`src/rtl/uart_pkg.sv`:
```
// Shared constants for the UART register block.
// Holds register byte offsets, field bit positions for CTRL, STATUS and
// IRQ_STAT/IRQ_EN, the STATUS count field positions, and a byte-merge helper.
package uart_pkg;

    // Register byte offsets; only address bits [4:2] are decoded.
    localparam logic [4:0] ADDR_DATA     = 5'h00;
    localparam logic [4:0] ADDR_STATUS   = 5'h04;
    localparam logic [4:0] ADDR_CTRL     = 5'h08;
    localparam logic [4:0] ADDR_BAUD     = 5'h0C;
    localparam logic [4:0] ADDR_IRQ_EN   = 5'h10;
    localparam logic [4:0] ADDR_IRQ_STAT = 5'h14;

    // CTRL fields
    localparam int unsigned CTRL_TX_EN  = 0;
    localparam int unsigned CTRL_RX_EN  = 1;
    localparam int unsigned CTRL_TX_CLR = 2;
    localparam int unsigned CTRL_RX_CLR = 3;

    // STATUS fields
    localparam int unsigned ST_TX_FULL      = 0;
    localparam int unsigned ST_TX_EMPTY     = 1;
    localparam int unsigned ST_RX_FULL      = 2;
    localparam int unsigned ST_RX_EMPTY     = 3;
    localparam int unsigned ST_TX_COUNT_LSB = 8;
    localparam int unsigned ST_RX_COUNT_LSB = 16;

    // IRQ_STAT / IRQ_EN fields; bits 2..4 are sticky write-1-to-clear.
    localparam int unsigned IRQ_RX_NOT_EMPTY = 0;
    localparam int unsigned IRQ_TX_EMPTY     = 1;
    localparam int unsigned IRQ_RX_OVERRUN   = 2;
    localparam int unsigned IRQ_FRAME_ERR    = 3;
    localparam int unsigned IRQ_TX_OVERFLOW  = 4;

    // Replace a byte with new data when its byte enable is set.
    function automatic logic [7:0] merge_byte(input logic [7:0] old_val,
                                              input logic [7:0] new_val,
                                              input logic       en);
        logic [7:0] res;
        if (en) begin
            res = new_val;
        end else begin
            res = old_val;
        end
        return res;
    endfunction

endpackage

```
`src/rtl/uart_sync_fifo.sv`:
```
// Synchronous FIFO used for both the UART TX and RX byte queues.
// Ports: clk/rst_n (async active-low reset), clr (synchronous flush, wins
// over push/pop), push/wdata, pop/rdata (head, combinational), full, empty,
// count (0..DEPTH).
// A push when full is accepted only if a pop happens in the same cycle.
// When empty, rdata keeps showing the most recently popped entry.
module uart_sync_fifo #(
    parameter int unsigned WIDTH = 8,
    parameter int unsigned DEPTH = 16
) (
    input  logic                       clk,
    input  logic                       rst_n,
    input  logic                       clr,
    input  logic                       push,
    input  logic                       pop,
    input  logic [WIDTH-1:0]           wdata,
    output logic [WIDTH-1:0]           rdata,
    output logic                       full,
    output logic                       empty,
    output logic [$clog2(DEPTH):0]     count
);

    localparam int unsigned AW = $clog2(DEPTH);
    localparam int unsigned CW = AW + 1;
    localparam logic [CW-1:0] DEPTH_C = CW'(DEPTH);
    localparam logic [CW-1:0] ONE_C   = CW'(1);
    localparam logic [AW-1:0] PTR_ONE_C = AW'(1);

    logic [WIDTH-1:0] mem_r [DEPTH];
    logic [AW-1:0]    wr_ptr_r;
    logic [AW-1:0]    rd_ptr_r;
    logic [CW-1:0]    count_r;
    logic [WIDTH-1:0] last_r;
    logic             full_s;
    logic             empty_s;
    logic             pop_ok_s;
    logic             push_ok_s;

    assign full_s    = (count_r == DEPTH_C);
    assign empty_s   = (count_r == {CW{1'b0}});
    assign pop_ok_s  = pop && !empty_s && !clr;
    assign push_ok_s = push && (!full_s || pop_ok_s) && !clr;

    assign full  = full_s;
    assign empty = empty_s;
    assign count = count_r;
    assign rdata = empty_s ? last_r : mem_r[rd_ptr_r];

    // Storage array write port; contents need no reset.
    always_ff @(posedge clk) begin
        if (push_ok_s) begin
            mem_r[wr_ptr_r] <= wdata;
        end
    end

    // Pointer, occupancy and last-popped registers.
    always_ff @(posedge clk or negedge rst_n) begin
        if (!rst_n) begin
            wr_ptr_r <= {AW{1'b0}};
            rd_ptr_r <= {AW{1'b0}};
            count_r  <= {CW{1'b0}};
            last_r   <= {WIDTH{1'b0}};
        end else if (clr) begin
            wr_ptr_r <= {AW{1'b0}};
            rd_ptr_r <= {AW{1'b0}};
            count_r  <= {CW{1'b0}};
        end else begin
            if (push_ok_s) begin
                wr_ptr_r <= wr_ptr_r + PTR_ONE_C;
            end
            if (pop_ok_s) begin
                rd_ptr_r <= rd_ptr_r + PTR_ONE_C;
                last_r   <= mem_r[rd_ptr_r];
            end
            case ({push_ok_s, pop_ok_s})
                2'b10:   count_r <= count_r + ONE_C;
                2'b01:   count_r <= count_r - ONE_C;
                default: count_r <= count_r;
            endcase
        end
    end

endmodule

```
`src/rtl/uart_reg_block.sv`:
```
// UART register file on the native register bus from the APB adapter.
// Ports: pclk/presetn (async active-low reset); reg_addr/reg_wdata/reg_be/
// reg_we/reg_re bus inputs and combinational reg_rdata; tx_data/tx_valid/
// tx_ready to the TX engine; rx_data/rx_valid/rx_frame_err from the RX
// engine; tx_en, rx_en, baud_div configuration outputs; registered irq.
module uart_reg_block
    import uart_pkg::*;
#(
    parameter int unsigned ADDR_WIDTH = 32,
    parameter int unsigned DATA_WIDTH = 32,
    parameter int unsigned FIFO_DEPTH = 16,
    parameter logic [15:0] BAUD_RESET = 16'd868
) (
    input  logic                    pclk,
    input  logic                    presetn,
    input  logic [ADDR_WIDTH-1:0]   reg_addr,
    input  logic [DATA_WIDTH-1:0]   reg_wdata,
    input  logic [DATA_WIDTH/8-1:0] reg_be,
    input  logic                    reg_we,
    input  logic                    reg_re,
    output logic [DATA_WIDTH-1:0]   reg_rdata,
    output logic [7:0]              tx_data,
    output logic                    tx_valid,
    input  logic                    tx_ready,
    input  logic [7:0]              rx_data,
    input  logic                    rx_valid,
    input  logic                    rx_frame_err,
    output logic                    tx_en,
    output logic                    rx_en,
    output logic [15:0]             baud_div,
    output logic                    irq
);

    localparam int unsigned CW = $clog2(FIFO_DEPTH) + 1;

    logic [4:0]    off_s;
    logic          wr_ctrl_s, wr_baud_s, wr_irq_en_s, wr_irq_stat_s;
    logic          phase_r;
    logic [1:0]    ctrl_r;
    logic [15:0]   baud_r;
    logic [4:0]    irq_en_r;
    logic [2:0]    sticky_r;       // {tx_overflow, frame_err, rx_overrun}
    logic [2:0]    sticky_set_s;
    logic [2:0]    sticky_w1c_s;
    logic [2:0]    sticky_nxt_s;
    logic [4:0]    irq_stat_s;
    logic          irq_r;
    logic          tx_push_s, tx_pop_s, tx_clr_s, tx_full_s, tx_empty_s;
    logic          rx_push_s, rx_pop_s, rx_clr_s, rx_full_s, rx_empty_s;
    logic [7:0]    tx_head_s, rx_head_s;
    logic [CW-1:0] tx_count_s, rx_count_s;
    logic [31:0]   rdata_s;
    logic          unused_s;

    assign unused_s = ^{reg_addr[ADDR_WIDTH-1:5], reg_addr[1:0],
                        reg_wdata[DATA_WIDTH-1:16], reg_be[DATA_WIDTH/8-1:2]};

    assign off_s         = {reg_addr[4:2], 2'b00};
    assign wr_ctrl_s     = reg_we && (off_s == ADDR_CTRL) && reg_be[0];
    assign wr_baud_s     = reg_we && (off_s == ADDR_BAUD);
    assign wr_irq_en_s   = reg_we && (off_s == ADDR_IRQ_EN) && reg_be[0];
    assign wr_irq_stat_s = reg_we && (off_s == ADDR_IRQ_STAT) && reg_be[0];

    assign tx_clr_s  = wr_ctrl_s && reg_wdata[CTRL_TX_CLR];
    assign rx_clr_s  = wr_ctrl_s && reg_wdata[CTRL_RX_CLR];
    assign tx_push_s = reg_we && (off_s == ADDR_DATA) && reg_be[0];
    assign tx_valid  = ctrl_r[CTRL_TX_EN] && !tx_empty_s;
    assign tx_pop_s  = tx_valid && tx_ready;
    assign tx_data   = tx_head_s;
    assign rx_push_s = rx_valid && ctrl_r[CTRL_RX_EN];
    // Pop only in the access cycle (phase 1) so each 2-cycle read pops once.
    assign rx_pop_s  = reg_re && phase_r && (off_s == ADDR_DATA) && !rx_empty_s;

    assign tx_en     = ctrl_r[CTRL_TX_EN];
    assign rx_en     = ctrl_r[CTRL_RX_EN];
    assign baud_div  = baud_r;
    assign irq       = irq_r;

    uart_sync_fifo #(.WIDTH(8), .DEPTH(FIFO_DEPTH)) u_tx_fifo (
        .clk(pclk), .rst_n(presetn), .clr(tx_clr_s), .push(tx_push_s),
        .pop(tx_pop_s), .wdata(reg_wdata[7:0]), .rdata(tx_head_s),
        .full(tx_full_s), .empty(tx_empty_s), .count(tx_count_s)
    );

    uart_sync_fifo #(.WIDTH(8), .DEPTH(FIFO_DEPTH)) u_rx_fifo (
        .clk(pclk), .rst_n(presetn), .clr(rx_clr_s), .push(rx_push_s),
        .pop(rx_pop_s), .wdata(rx_data), .rdata(rx_head_s),
        .full(rx_full_s), .empty(rx_empty_s), .count(rx_count_s)
    );

    // Sticky flag update: a set in the same cycle as its W1C wins.
    always_comb begin
        sticky_set_s = 3'b000;
        sticky_w1c_s = 3'b000;
        sticky_set_s[0] = rx_push_s && rx_full_s && !rx_pop_s && !rx_clr_s;
        sticky_set_s[1] = rx_frame_err;
        sticky_set_s[2] = tx_push_s && tx_full_s && !tx_pop_s && !tx_clr_s;
        if (wr_irq_stat_s) begin
            sticky_w1c_s = reg_wdata[IRQ_TX_OVERFLOW:IRQ_RX_OVERRUN];
        end else begin
            sticky_w1c_s = 3'b000;
        end
        sticky_nxt_s = (sticky_r & ~sticky_w1c_s) | sticky_set_s;
    end

    assign irq_stat_s = {sticky_r, tx_empty_s, !rx_empty_s};

    // Combinational read mux; unmapped offsets return zero.
    always_comb begin
        rdata_s = 32'h0000_0000;
        case (off_s)
            ADDR_DATA:     rdata_s[8:0] = {!rx_empty_s, rx_head_s};
            ADDR_STATUS: begin
                rdata_s[ST_TX_FULL]  = tx_full_s;
                rdata_s[ST_TX_EMPTY] = tx_empty_s;
                rdata_s[ST_RX_FULL]  = rx_full_s;
                rdata_s[ST_RX_EMPTY] = rx_empty_s;
                rdata_s[ST_TX_COUNT_LSB +: CW] = tx_count_s;
                rdata_s[ST_RX_COUNT_LSB +: CW] = rx_count_s;
            end
            ADDR_CTRL:     rdata_s[1:0]  = ctrl_r;
            ADDR_BAUD:     rdata_s[15:0] = baud_r;
            ADDR_IRQ_EN:   rdata_s[4:0]  = irq_en_r;
            ADDR_IRQ_STAT: rdata_s[4:0]  = irq_stat_s;
            default:       rdata_s = 32'h0000_0000;
        endcase
    end

    assign reg_rdata = DATA_WIDTH'(rdata_s);

    // Configuration, sticky flags, read phase and interrupt registers.
    always_ff @(posedge pclk or negedge presetn) begin
        if (!presetn) begin
            phase_r  <= 1'b0;
            ctrl_r   <= 2'b00;
            baud_r   <= BAUD_RESET;
            irq_en_r <= 5'b00000;
            sticky_r <= 3'b000;
            irq_r    <= 1'b0;
        end else begin
            phase_r  <= reg_re ? !phase_r : 1'b0;
            sticky_r <= sticky_nxt_s;
            irq_r    <= |(irq_stat_s & irq_en_r);
            if (wr_ctrl_s) begin
                ctrl_r <= reg_wdata[CTRL_RX_EN:CTRL_TX_EN];
            end
            if (wr_baud_s) begin
                baud_r <= {merge_byte(baud_r[15:8], reg_wdata[15:8], reg_be[1]),
                           merge_byte(baud_r[7:0],  reg_wdata[7:0],  reg_be[0])};
            end
            if (wr_irq_en_s) begin
                irq_en_r <= reg_wdata[4:0];
            end
        end
    end

endmodule

```
`config.mk`:
```
export PLATFORM = ihp-sg13g2
export DESIGN_NAME = uart_reg_block
export DESIGN_NICKNAME = d
export VERILOG_FILES = /design/src/rtl/uart_pkg.sv /design/src/rtl/uart_sync_fifo.sv /design/src/rtl/uart_reg_block.sv
export SDC_FILE = /design/constraint.sdc
export NUM_CORES = 1
export LEC_CHECK = 0
export ABC_AREA = 1
export ABC_CLOCK_PERIOD_IN_PS = 3400
export BUFFER_PORTS_ARGS = -buffer_cell sg13g2_buf_2
export CAP_MARGIN = 20
export CORE_ASPECT_RATIO = 2
export CORE_MARGIN = 25
export CORE_UTILIZATION = 64
export DETAILED_ROUTE_END_ITERATION = 6
export PLACE_DENSITY = 0.91
export SLEW_MARGIN = 20
export SYNTH_ARGS = -nofsm -noshare
export SYNTH_HDL_FRONTEND = slang
export SYNTH_SLANG_ARGS = --single-unit
```
`constraint.sdc`:
```
create_clock -name pclk -period 3.4 [get_ports pclk]
set_clock_uncertainty 0.15 [all_clocks]
set_input_delay 0.68 -clock pclk [delete_from_list [all_inputs] [get_ports pclk]]
set_output_delay 0.68 -clock pclk [all_outputs]
set_load 0.005 [all_outputs]
```
After elaboration in Yosys (flattened, before gate mapping)
Memory sizes are Yosys's and may differ from the RTL's.
Cells that the tools add are included.

storage, ports and cells
  bits in registers = 70
  bits in writable memories = 256
  input bits = 83
  output and inout port bits = 60
  logic and storage cells = 126
  memories = 2

memory list
  memory           words  bits a word  rd ports  clocked after memory_dff  write ports  RTL line              RTL
  u_rx_fifo.mem_r  16     8            1         0                         1            uart_sync_fifo.sv:29  logic [WIDTH-1:0] mem_r [DEPTH];
  u_tx_fifo.mem_r  16     8            1         0                         1            uart_sync_fifo.sv:29

cells by class
  add/subtract/negate cells = 8
  equal/unequal tests = 11
  mux-type cells = 28
  bitwise gates (word level) = 6
  reduce and logical (&&, ||, !) cells = 56

operators with widths
  kind                                               count
  2-to-1 mux 4 bit                                   8
  logical AND 1 bit                                  31
  one-hot mux 5 bit (2 select lines)                 2
  adder 4 x 1 -> 4 bit (second input constant)       4
  2-to-1 mux 8 bit                                   2
  logical NOT 5 bit                                  3
  2-to-1 mux 5 bit                                   3
  one-hot mux 2 bit (6 select lines)                 1
  adder 5 x 1 -> 5 bit (second input constant)       2
  == test 5 bit (second input constant)              2
  one-hot mux 2 bit (5 select lines)                 1
  subtractor 5 x 1 -> 5 bit (second input constant)  2
  logical NOT 1 bit                                  9
  one-hot mux 4 bit (2 select lines)                 1
  AND reduction 2 bit                                4
  nonzero test 2 bit                                 4
  == test 3 x 2 -> 1 bit (second input constant)     2
  == test 3 bit (second input constant)              2
  2-to-1 mux 3 bit                                   2
  one-hot mux 3 bit (2 select lines)                 1
  nonzero test 3 bit                                 2
  bitwise AND 5 bit                                  1
  2-to-1 mux 1 bit                                   5
  OR reduction 5 bit                                 1
  other kinds (10)                                   14

Depth between registers and ports, before layout
Gate-level depths: netlist (run 1).

  word-level depth = 12
  mapped depth = 17

By module
Synthesis (run 1) repeated with hierarchy kept, for this count alone.

unflattened totals
  cell total of the unflattened synthesis = 1852
  area, all modules = 29290.8 sq um

modules (own cells, without submodules)
  module                       instances  cells an instance  area each (sq um)  sequential area each (sq um)
  uart_sync_fifo at u_rx_fifo  1          823                13194.1            7299.3
  uart_sync_fifo at u_tx_fifo  1          812                13179.3            7299.3
  uart_reg_block               1          217                2917.3             1371.7

Least setup slack after synthesis (run 1)
Ideal clock, no wire load.

  path type = input port to output port
  from = in reg_addr[3]
  to = out reg_rdata[3]
  data arrival time = 1310 ps
  setup slack = 1260 ps
  cell stages on the path = 9
  cell sequence = inv_4 nor2_1 nand2_1 buf_1 inv_1 nand2_1 nand4_1 a21oi_1 nand2_1

on the way
  cells in the longest elaborated chain, start to end = 2
  elaborated cells between the ends (all ways) = 6
  those cells by class = 4 x eq/ne; 1 x mux; 1 x reduce/logical

ends and longest elaborated chain
  what                                    RTL line               RTL
  from (decl)                             uart_reg_block.sv:16   input logic [ADDR_WIDTH-1:0] reg_addr,
  == test 3 bit (tied with other cells)   uart_reg_block.sv:111  case (off_s)
  one-hot mux 2 bit (5 select lines) (*)  uart_reg_block.sv:111
  to (decl)                               uart_reg_block.sv:21   output logic [DATA_WIDTH-1:0] reg_rdata,

Every way passes the cells marked *; elsewhere a longest branch is shown, timed or not.

Worst setup path after layout (run 1)
  from = reg u_rx_fifo.rd_ptr_r[2]
  to = out reg_rdata[0]

on the way
  cells in the longest elaborated chain, start to end = 3

ends and longest elaborated chain
  what                                RTL line               RTL
  from (decl)                         uart_sync_fifo.sv:31   logic [AW-1:0] rd_ptr_r;
  from (signal assigned)              uart_sync_fifo.sv:60   rd_ptr_r <= {AW{1'b0}};
  from (signal assigned)              uart_sync_fifo.sv:65   rd_ptr_r <= {AW{1'b0}};
  from (signal assigned)              uart_sync_fifo.sv:72   rd_ptr_r <= rd_ptr_r + PTR_ONE_C;
  memory read (16 x 8 bit)            n/a
  2-to-1 mux 8 bit                    uart_sync_fifo.sv:47   assign rdata = empty_s ? last_r : mem_r[rd_ptr_r];
  one-hot mux 2 bit (6 select lines)  uart_reg_block.sv:111

No other way between the ends.

==> impl_metrics.tcl, run 1 <==
set metrics [dict create \
    outcome "finished, final reports clean" \
    grt_pass1_vias 13620 \
    crit_type "flip-flop to output port" \
    ys_ff_latch 326 \
    crit_family "buffers and inverters" \
    core.rowCount 78 \
    yosysTopAreaCellShare 0.5567 \
    dr.pass1.iters 5 \
    fin_setup_tns_ps 0 \
    synth_top_area_cell "dfrbpq_1" \
    drc 0 \
    hold_ws_ps 98.34 \
    arrival_ps 2230 \
    cts_tree "built" \
    cp.depth 10 \
    synth_cell_types 34 \
    setup.worst_path.end_class "output port" \
    hold_buffers 0 \
    reg2reg_slack_ps 1150 \
    hpwlAfterDp_mm 52.03 \
    grt_max_degree 9 \
    globalplace.congestion 0.5103 \
    die_x_um 199.7 \
    wire_per_inst_um 29.81 \
    slowest_delay_ps 390 \
    cp-start-kind "flip-flop" \
    path_cells "inv_1 > buf_2 > buf_1 > a21oi_1 > a22oi_1 > nand4_1 > o21ai_1 > nand2_1 > nand4_1 > buf_2" \
    clk_pin_slew_ps 30 \
    r2r_end "u_rx_fifo.mem_r[10][3]" \
    worstSetupStartpoint "u_rx_fifo.rd_ptr_r[2]" \
    endpoint "reg_rdata[0]" \
    cts_made_buffers 50 \
    nets 2351 \
    num_antenna_cells 0 \
    syn2layout_area_growth_pct 18.35 \
    power_density_nw_per_um2 388.1 \
    r2r_cells 13 \
    ant_nets 0 \
    hold_viol 0 \
    cellLeakagePower_uw 0.8592 \
    clk_latency_ps 270 \
    drv_slew 0 \
    grt_pass1_wl_mm 100.4 \
    drtIter0Drc 1475 \
    core_area_um2 43870 \
    post-route-min-period_ps 3061 \
    cts-htree-levels 3 \
    vias_per_cell 6.584 \
    die_height_um 349.4 \
    taps 0 \
    max_slew_margin 0.8214 \
    cts_resized 0 \
    antenna_found_initial 0 \
    synth_warnings 1 \
    worst_pin_slew_ps 447.9 \
    grt_util_all_layers 0.1281 \
    setup_violations 0 \
    hold_class "flip-flop to flip-flop" \
    ios 143 \
    clock-root-buffer "buf_16" \
    numClockSinks 326 \
    crit_slowest_cell "o21ai_1" \
    maxCapViolations 0 \
    ys_top_cells_by_area "dfrbpq_1, o21ai_1, nand2_1, nor2_1, a21oi_1" \
    yosysSeqAreaShare 0.5567 \
    power_uw 13180 \
    start_util 0.6539 \
    wl_mm 67.79 \
    critPathBufInv 4 \
    worstPathRequired_ps 2570 \
    rsz0062_at_grt "false" \
    syn-instance-count 1817 \
    drv_fanout 0 \
    layout-drive-gt1-share 0.09147 \
    r2r_start "u_rx_fifo.count[2]" \
    overflow 0 \
    cp_max_fo 8 \
    peakVddDrop_mv 5.633 \
    period_share 0.9004 \
    fmax_mhz 326.7 \
    post-cts-setup-buffers 0 \
    syn_area_um2 28690 \
    clk_path_buf_depth 3 \
    vias 14970 \
    port_buffers 84 \
    die_area_um2 69780 \
    avgSynthCellArea_um2 15.79 \
]
Yosys cell counts:
cell type,number
nor2_2,8
nand2b_1,16
or2_1,1
nor3_1,21
a21oi_2,1
buf_8,9
nor2b_2,1
nor3_2,8
a22oi_1,25
a221oi_1,5
buf_1,67
buf_2,10
dfrbpq_1,326
nand3_1,58
a21oi_1,83
tielo,1
inv_2,6
buf_4,30
nand4_1,18
and2_1,1
tiehi,1
nor2b_1,16
nor2_1,128
nand2_1,410
inv_4,3
a21o_1,2
mux2_1,14
nor4_1,20
nand3b_1,3
and3_1,1
o21ai_1,361
inv_1,124
xnor2_1,3
nand2_2,36
metal layers:
| layer | global-route usage | vias up | wire (um) |
|---|---|---|---|
| Metal3 | 0.1370 | 1146 | 21210 |
| Metal4 | 0.04491 | 14 | 11490 |
| Metal5 | 0 | - | 48 |
| Metal2 | 0.3589 | 6887 | 35040 |
| Metal1 | - | 6926 | - |
cells by family after synthesis:
| logic type | count (synthesis) | share of synthesized area |
|---|---|---|
| AOI/OAI and AO/OA | 477 | 0.1538 |
| xor gates and xnor gates | 3 | 0.001518 |
| buffers and inverters | 249 | 0.06888 |
| DFF | 326 | 0.5567 |
| muxes | 14 | 0.008855 |
| other | 2 | 0.0005060 |
| and+or+nand+nor | 746 | 0.2097 |
registers in the layout, summed over array words and instances (netlist names):
signal and cells:
u_rx_fifo.count 5, u_rx_fifo.last_r 8, phase_r 1, u_tx_fifo.wr_ptr_r 4, u_tx_fifo.count 5, u_tx_fifo.mem_r 128, sticky_r 3, u_tx_fifo.last_r 8
u_rx_fifo.wr_ptr_r 4, irq 1, u_rx_fifo.mem_r 128, baud_div 16, u_rx_fifo.rd_ptr_r 4, ctrl_r 2, irq_en_r 5, u_tx_fifo.rd_ptr_r 4
report_power, final:
group | switching, uW | internal, uW | total, uW
combinational | 1810 | 886 | 2700
clock | 1160 | 2440 | 3600
sequential | 402 | 6480 | 6880
total | 3370 | 9800 | 13200
per-stage QoR:
step	worst slack, ps	utilization	cell area, um2	instances
finish	338.7	0.7739	33950	2274
global route	166.0	0.7739	33950	2274
CTS	347.7	0.7739	33950	2274
detailed placement	627.4	0.7148	31360	2216
global placement	672.9	0.7148	31360	2216
floorplan	1260	-	30610	2082
worst min path at each step:
stage,from,endpoint,slack (ps),cells after the start
2_1_floorplan,phase_r,phase_r,80,1
3_3_place_gp,phase_r,phase_r,90,1
3_5_place_dp,phase_r,phase_r,90,1
4_1_cts,phase_r,phase_r,100,1
5_1_grt,phase_r,phase_r,120,1
6_report,phase_r,phase_r,100,1
cell usage in the layout (no fill, tap or decap), drive strengths merged, types with 16 or more instances in the layout:
| master | n |
|---|---|
| nor2b | 17 |
| a21oi | 84 |
| nand2 | 446 |
| nor3 | 29 |
| inv | 134 |
| buf | 307 |
| nand4 | 18 |
| o21ai | 361 |
| nor4 | 20 |
| tiehi | 256 |
| nand3 | 58 |
| nor2 | 136 |
| dfrbpq | 326 |
| nand2b | 16 |
| a22oi | 25 |
layout make-up:
cell class	count	area (um2)
inverters	133	751.2
fillers	1714	9921
clock buffers	57	2586
flip-flops and latches	326	15970
clock inverters	1	7.258
multi-input cells	1240	10730
repair buffers	250	1972
tie cells	267	1938
No activity file was read; power rests on OpenSTA's default activity.
==> run 2: changes to the inputs <==
--- a/config.mk
+++ b/config.mk
@@ -11,9 +11,9 @@
 export CAP_MARGIN = 20
 export CORE_ASPECT_RATIO = 2
 export CORE_MARGIN = 25
-export CORE_UTILIZATION = 64
+export CORE_UTILIZATION = 50
 export DETAILED_ROUTE_END_ITERATION = 6
-export PLACE_DENSITY = 0.91
+export PLACE_DENSITY = 0.74
 export SLEW_MARGIN = 20
 export SYNTH_ARGS = -nofsm -noshare
 export SYNTH_HDL_FRONTEND = slang
==> run 2 against run 1 <==
  * Sequential share of layout area decreased by 0.11 points
  * Fmax increased by 2.3%
  * Sequential power about the same
  * Sequential cell count unchanged
  * Worst setup slack improved by 68 ps
  * Register-to-register slack got worse by 60 ps
==> impl_metrics.tcl, run 2 (synthesis gave the netlist of run 1 again) <==
set metrics [dict create \
    globalplace.congestion 0.5606 \
    place_inst 2226 \
    port_buffers 84 \
    drv_slew 0 \
    layout-drive-gt1-share 0.09194 \
    clk_latency_ps 280 \
    crit_type "flip-flop to output port" \
    r2r_start "u_tx_fifo.count[0]" \
    final_cell_area_um2 34030 \
    antenna_found_initial 0 \
    setup_violations 0 \
    dr.pass1.iters 5 \
    hpwlAfterDp_mm 52.80 \
    cts_resized 0 \
    arrival_ps 2160 \
    grt_pass1_wl_mm 97.59 \
    cts_made_buffers 50 \
    reg2reg_slack_ps 1090 \
    dr_wl_metal3_mm 22.86 \
    worst_pin_slew_ps 488.2 \
    wl_metal2_mm 36.00 \
    die_x_um 219.4 \
    vias_per_cell 6.209 \
    clk_pin_slew_ps 20 \
    hold_viol 0 \
    max_slew_margin 0.8053 \
    r2r_cells 12 \
    drv_fanout 0 \
    fin_setup_tns_ps 0 \
    timing.final.ws_setup_ps 406.8 \
    peakVddDrop_mv 16.30 \
    grt_max_degree 9 \
    start_util 0.5061 \
    outcome "finished, final reports clean" \
    wl_metal4_mm 6.838 \
    cp_max_fo 8 \
    worstSetupStartpoint "u_tx_fifo.rd_ptr_r[1]" \
    vias 14180 \
    nets 2361 \
    endpoint "tx_data[7]" \
    drtIter0Drc 1129 \
    post-route-min-period_ps 2993 \
    die_height_um 388.7 \
    pre_cts_ws_ps 687.3 \
    clock-root-buffer "buf_16" \
    grt_util_all_layers 0.1021 \
    taps 0 \
    num_antenna_cells 0 \
    layout_commonest_cell "nand2_1" \
    cts_tree "built" \
    overflow 0 \
    core.rowCount 89 \
    cts-htree-levels 3 \
    core_area_um2 56680 \
    drc 0 \
    fmax_mhz 334.1 \
    hold_buffers 0 \
    ios 143 \
    setup.worst_path.end_class "output port" \
    power_density_nw_per_um2 385.9 \
    fin_cells 2284 \
    wl_mm 65.73 \
    syn2layout_area_growth_pct 18.61 \
    maxCapViolations 0 \
    final_cell_mix "nand2_1, o21ai_1, dfrbpq_1" \
    r2r_end "u_tx_fifo.mem_r[12][2]" \
    die_area_um2 85280 \
    cp-start-kind "flip-flop" \
    worstPathRequired_ps 2570 \
    placed_cell_area_um2 31430 \
    cellLeakagePower_uw 1.594 \
    wire_per_inst_um 28.78 \
    numClockSinks 326 \
    post-cts-setup-buffers 0 \
    ant_nets 0 \
    grt_pass1_vias 13340 \
    clk_path_buf_depth 3 \
    period_share 0.8804 \
    rsz0062_at_grt "false" \
    hold_class "flip-flop to flip-flop" \
]
run 2: cell type report:
cell class | instances | area [um2]
inverter | 133 | 751.2
clock buffer | 57 | 2586
fill | 2999 | 22650
clock inverter | 1 | 7.258
sequential | 326 | 15970
timing repair buffer | 260 | 2048
multi-input combinational | 1240 | 10730
tie | 267 | 1938
run 2: worst max-delay path, stage by stage, from the launching register on:
cell and delay (ps):
dfrbpq_1 200, nor2_1 340, inv_1 300, buf_1 200, buf_1 210, a21oi_1 130, o21ai_1 120, nand3_1 80
o21ai_1 100, a21oi_1 100, buf_2 100
run 2: per-stage QoR:
step           hold slack (ps)  power (uW)    util
3_5_place_dp             90.16        9517  0.5546
6_report                 95.22       13130  0.6003
4_1_cts                  97.08       13140  0.6003
5_1_grt                  105.6       13650  0.6003
3_3_place_gp             85.76        9419  0.5546
2_1_floorplan            77.40        8438       -
run 2: routing by layer:
metal   up-vias  track usage  share of wire
Metal5        -            0        0.00055
Metal3      678       0.1230           0.35
Metal2     6535       0.2863           0.55
Metal1     6956            -              -
Metal4       13      0.02025           0.10
run 2: worst min-delay path by stage:
stage                 start      end  slack [ps]  cells past startpoint
finish              phase_r  phase_r         100                      1
floorplan           phase_r  phase_r          80                      1
global route        phase_r  phase_r         110                      1
CTS                 phase_r  phase_r         100                      1
detailed placement  phase_r  phase_r          90                      1
global placement    phase_r  phase_r          90                      1
run 2: report_power, final:
| part | switching (uW) | internal, uW |
|---|---|---|
| logic | 1740 | 900 |
| clock network | 1180 | 2440 |
| registers | 387 | 6480 |
| total | 3310 | 9820 |
==> run 3: changes to the inputs <==
--- a/config.mk
+++ b/config.mk
@@ -13,7 +13,7 @@
 export CORE_MARGIN = 25
 export CORE_UTILIZATION = 50
 export DETAILED_ROUTE_END_ITERATION = 6
-export PLACE_DENSITY = 0.74
+export PLACE_DENSITY = 0.71
 export SLEW_MARGIN = 20
 export SYNTH_ARGS = -nofsm -noshare
 export SYNTH_HDL_FRONTEND = slang
==> run 3 against run 2 <==
  * Combinational power is essentially flat
  * Non-clock buffer count decreased by 7
  * Critical path depth up 2
  * Register-to-register slack gained 20 ps
  * Die area unchanged
  * Via count shrank 0.88%
  * Worst setup slack worse by 11 ps
  * First-iteration DRC count decreased by 3.6%
  * Hold slack improved by 1.2 ps
  * Sequential power about the same
  * Clock power is essentially flat
  * Utilization shrank 0.083 points
  * Critical path type unchanged
==> impl_metrics.tcl, run 3 (synthesis gave the netlist of run 1 again) <==
set metrics [dict create \
    layout-drive-gt1-share 0.09310 \
    core_area_um2 56680 \
    layout_commonest_cell "nand2_1" \
    p_int_uw 9810 \
    seq_power_share 0.523 \
    post-cts-setup-buffers 0 \
    power_density_nw_per_um2 386.2 \
    num_antenna_cells 0 \
    ios 143 \
    fmax_mhz 332.8 \
    drv_slew 0 \
    clk_path_buf_depth 3 \
    port_buffers 84 \
    cts-htree-levels 3 \
    grt_max_degree 9 \
    hold_viol 0 \
    share_comb_of_total_power 0.202 \
    setup_violations 0 \
    vias 14060 \
    outcome "finished, final reports clean" \
    die_area_um2 85280 \
    vias_per_cell 6.173 \
    nets 2354 \
    cellLeakagePower_uw 1.595 \
    die_x_um 219.4 \
    dr.pass1.iters 5 \
    fin_setup_tns_ps 0 \
    placed_cell_area_um2 31390 \
    clk_pin_slew_ps 20 \
    worst_pin_slew_ps 431.1 \
    max_slew_margin 0.8281 \
    swShare 0.2524 \
    clock-root-buffer "buf_16" \
    wire_per_inst_um 28.47 \
    die_height_um 388.7 \
    drc 0 \
    core.rowCount 89 \
    grt_pass1_vias 13240 \
    timing.final.ws_setup_ps 395.6 \
    final_util 0.5995 \
    grt_util_all_layers 0.1008 \
    drv_fanout 0 \
    cp_max_fo 8 \
    cts_made_buffers 50 \
    setup.worst_path.end_class "output port" \
    ant_nets 0 \
    post-route-min-period_ps 3004 \
    power_frac_clock 0.275 \
    hold_buffers 0 \
    cp-start-kind "flip-flop" \
    overflow 0 \
    cts_resized 0 \
    reg2reg_slack_ps 1110 \
    worstPathRequired_ps 2570 \
    final_cell_mix "nand2_1, o21ai_1, dfrbpq_1" \
    syn2layout_area_growth_pct 18.45 \
    rsz0062_at_grt "false" \
    period_share 0.8836 \
    globalplace.congestion 0.5203 \
    grt_pass1_wl_mm 96.12 \
    antenna_found_initial 0 \
    clk_latency_ps 280 \
    cts_tree "built" \
    peakVddDrop_mv 4.136 \
    start_util 0.5061 \
    power.switching_uw 3312 \
    wl_mm 64.82 \
    taps 0 \
    crit_type "flip-flop to output port" \
    arrival_ps 2170 \
    hold_class "flip-flop to flip-flop" \
    final_cell_area_um2 33980 \
    hpwlAfterDp_mm 51.87 \
    drtIter0Drc 1088 \
    numClockSinks 326 \
    maxCapViolations 0 \
    pre_cts_ws_ps 655.1 \
]
## run 3: critical path, cell delays in order, from the launching register on
cell,delay (ps)
dfrbpq_1,190
buf_1,200
inv_1,200
nor2_1,190
inv_2,160
buf_2,140
nor2_1,60
nor4_1,50
nor3_1,260
nor2b_1,250
nand2_1,70
o21ai_1,50
buf_2,80
## run 3: metrics by stage
| step | total power (uW) | hold slack [ps] | std cells |
|---|---|---|---|
| after CTS | 13130 | 100.2 | 2277 |
| final | 13120 | 96.45 | 2277 |
| after detailed placement | 9530 | 93.54 | 2219 |
| after global placement | 9433 | 87.95 | 2219 |
| after floorplan | 8438 | 77.40 | 2082 |
| after global routing | 13680 | 113.8 | 2277 |
## run 3: layer usage
layer / vias up / global-route usage / wire length, um
Metal1: 6933 / - / -
Metal2: 6484 / 0.2868 / 36270
Metal3: 631 / 0.1219 / 22470
Metal4: 9 / 0.01507 / 6054
Metal5: - / 0 / 29
## run 3: final timing paths
check                                            from                     end  cells past startpoint
worst max-delay path            u_tx_fifo.rd_ptr_r[0]              tx_data[6]                     12
worst min-delay path                          phase_r                 phase_r                      1
worst min register to register                phase_r                 phase_r                      1
max in group asynchronous                     presetn   u_rx_fifo.wr_ptr_r[0]                      4
min in group asynchronous                     presetn             baud_div[1]                      1
worst max register to register     u_tx_fifo.count[0]  u_tx_fifo.mem_r[14][6]                     12
## run 3: power groups by stage
stage          Sequential (uW)  Clock, uW  Combinational (uW)
4_1_cts                   6870       3630                2640
6_report                  6870       3610                2650
2_1_floorplan             6740          0                1690
3_5_place_dp              6900          0                2630
5_1_grt                   6940       3760                2980
3_3_place_gp              6880          0                2560
## run 3: area by class of cell
type	count	area, um2
Fill cell	3016	22700
Sequential cell	326	15970
Multi-Input combinational cell	1240	10730
Clock buffer	57	2586
Timing Repair Buffer	253	2001
Tie cell	267	1938
Inverter	133	751.2
Clock inverter	1	7.258
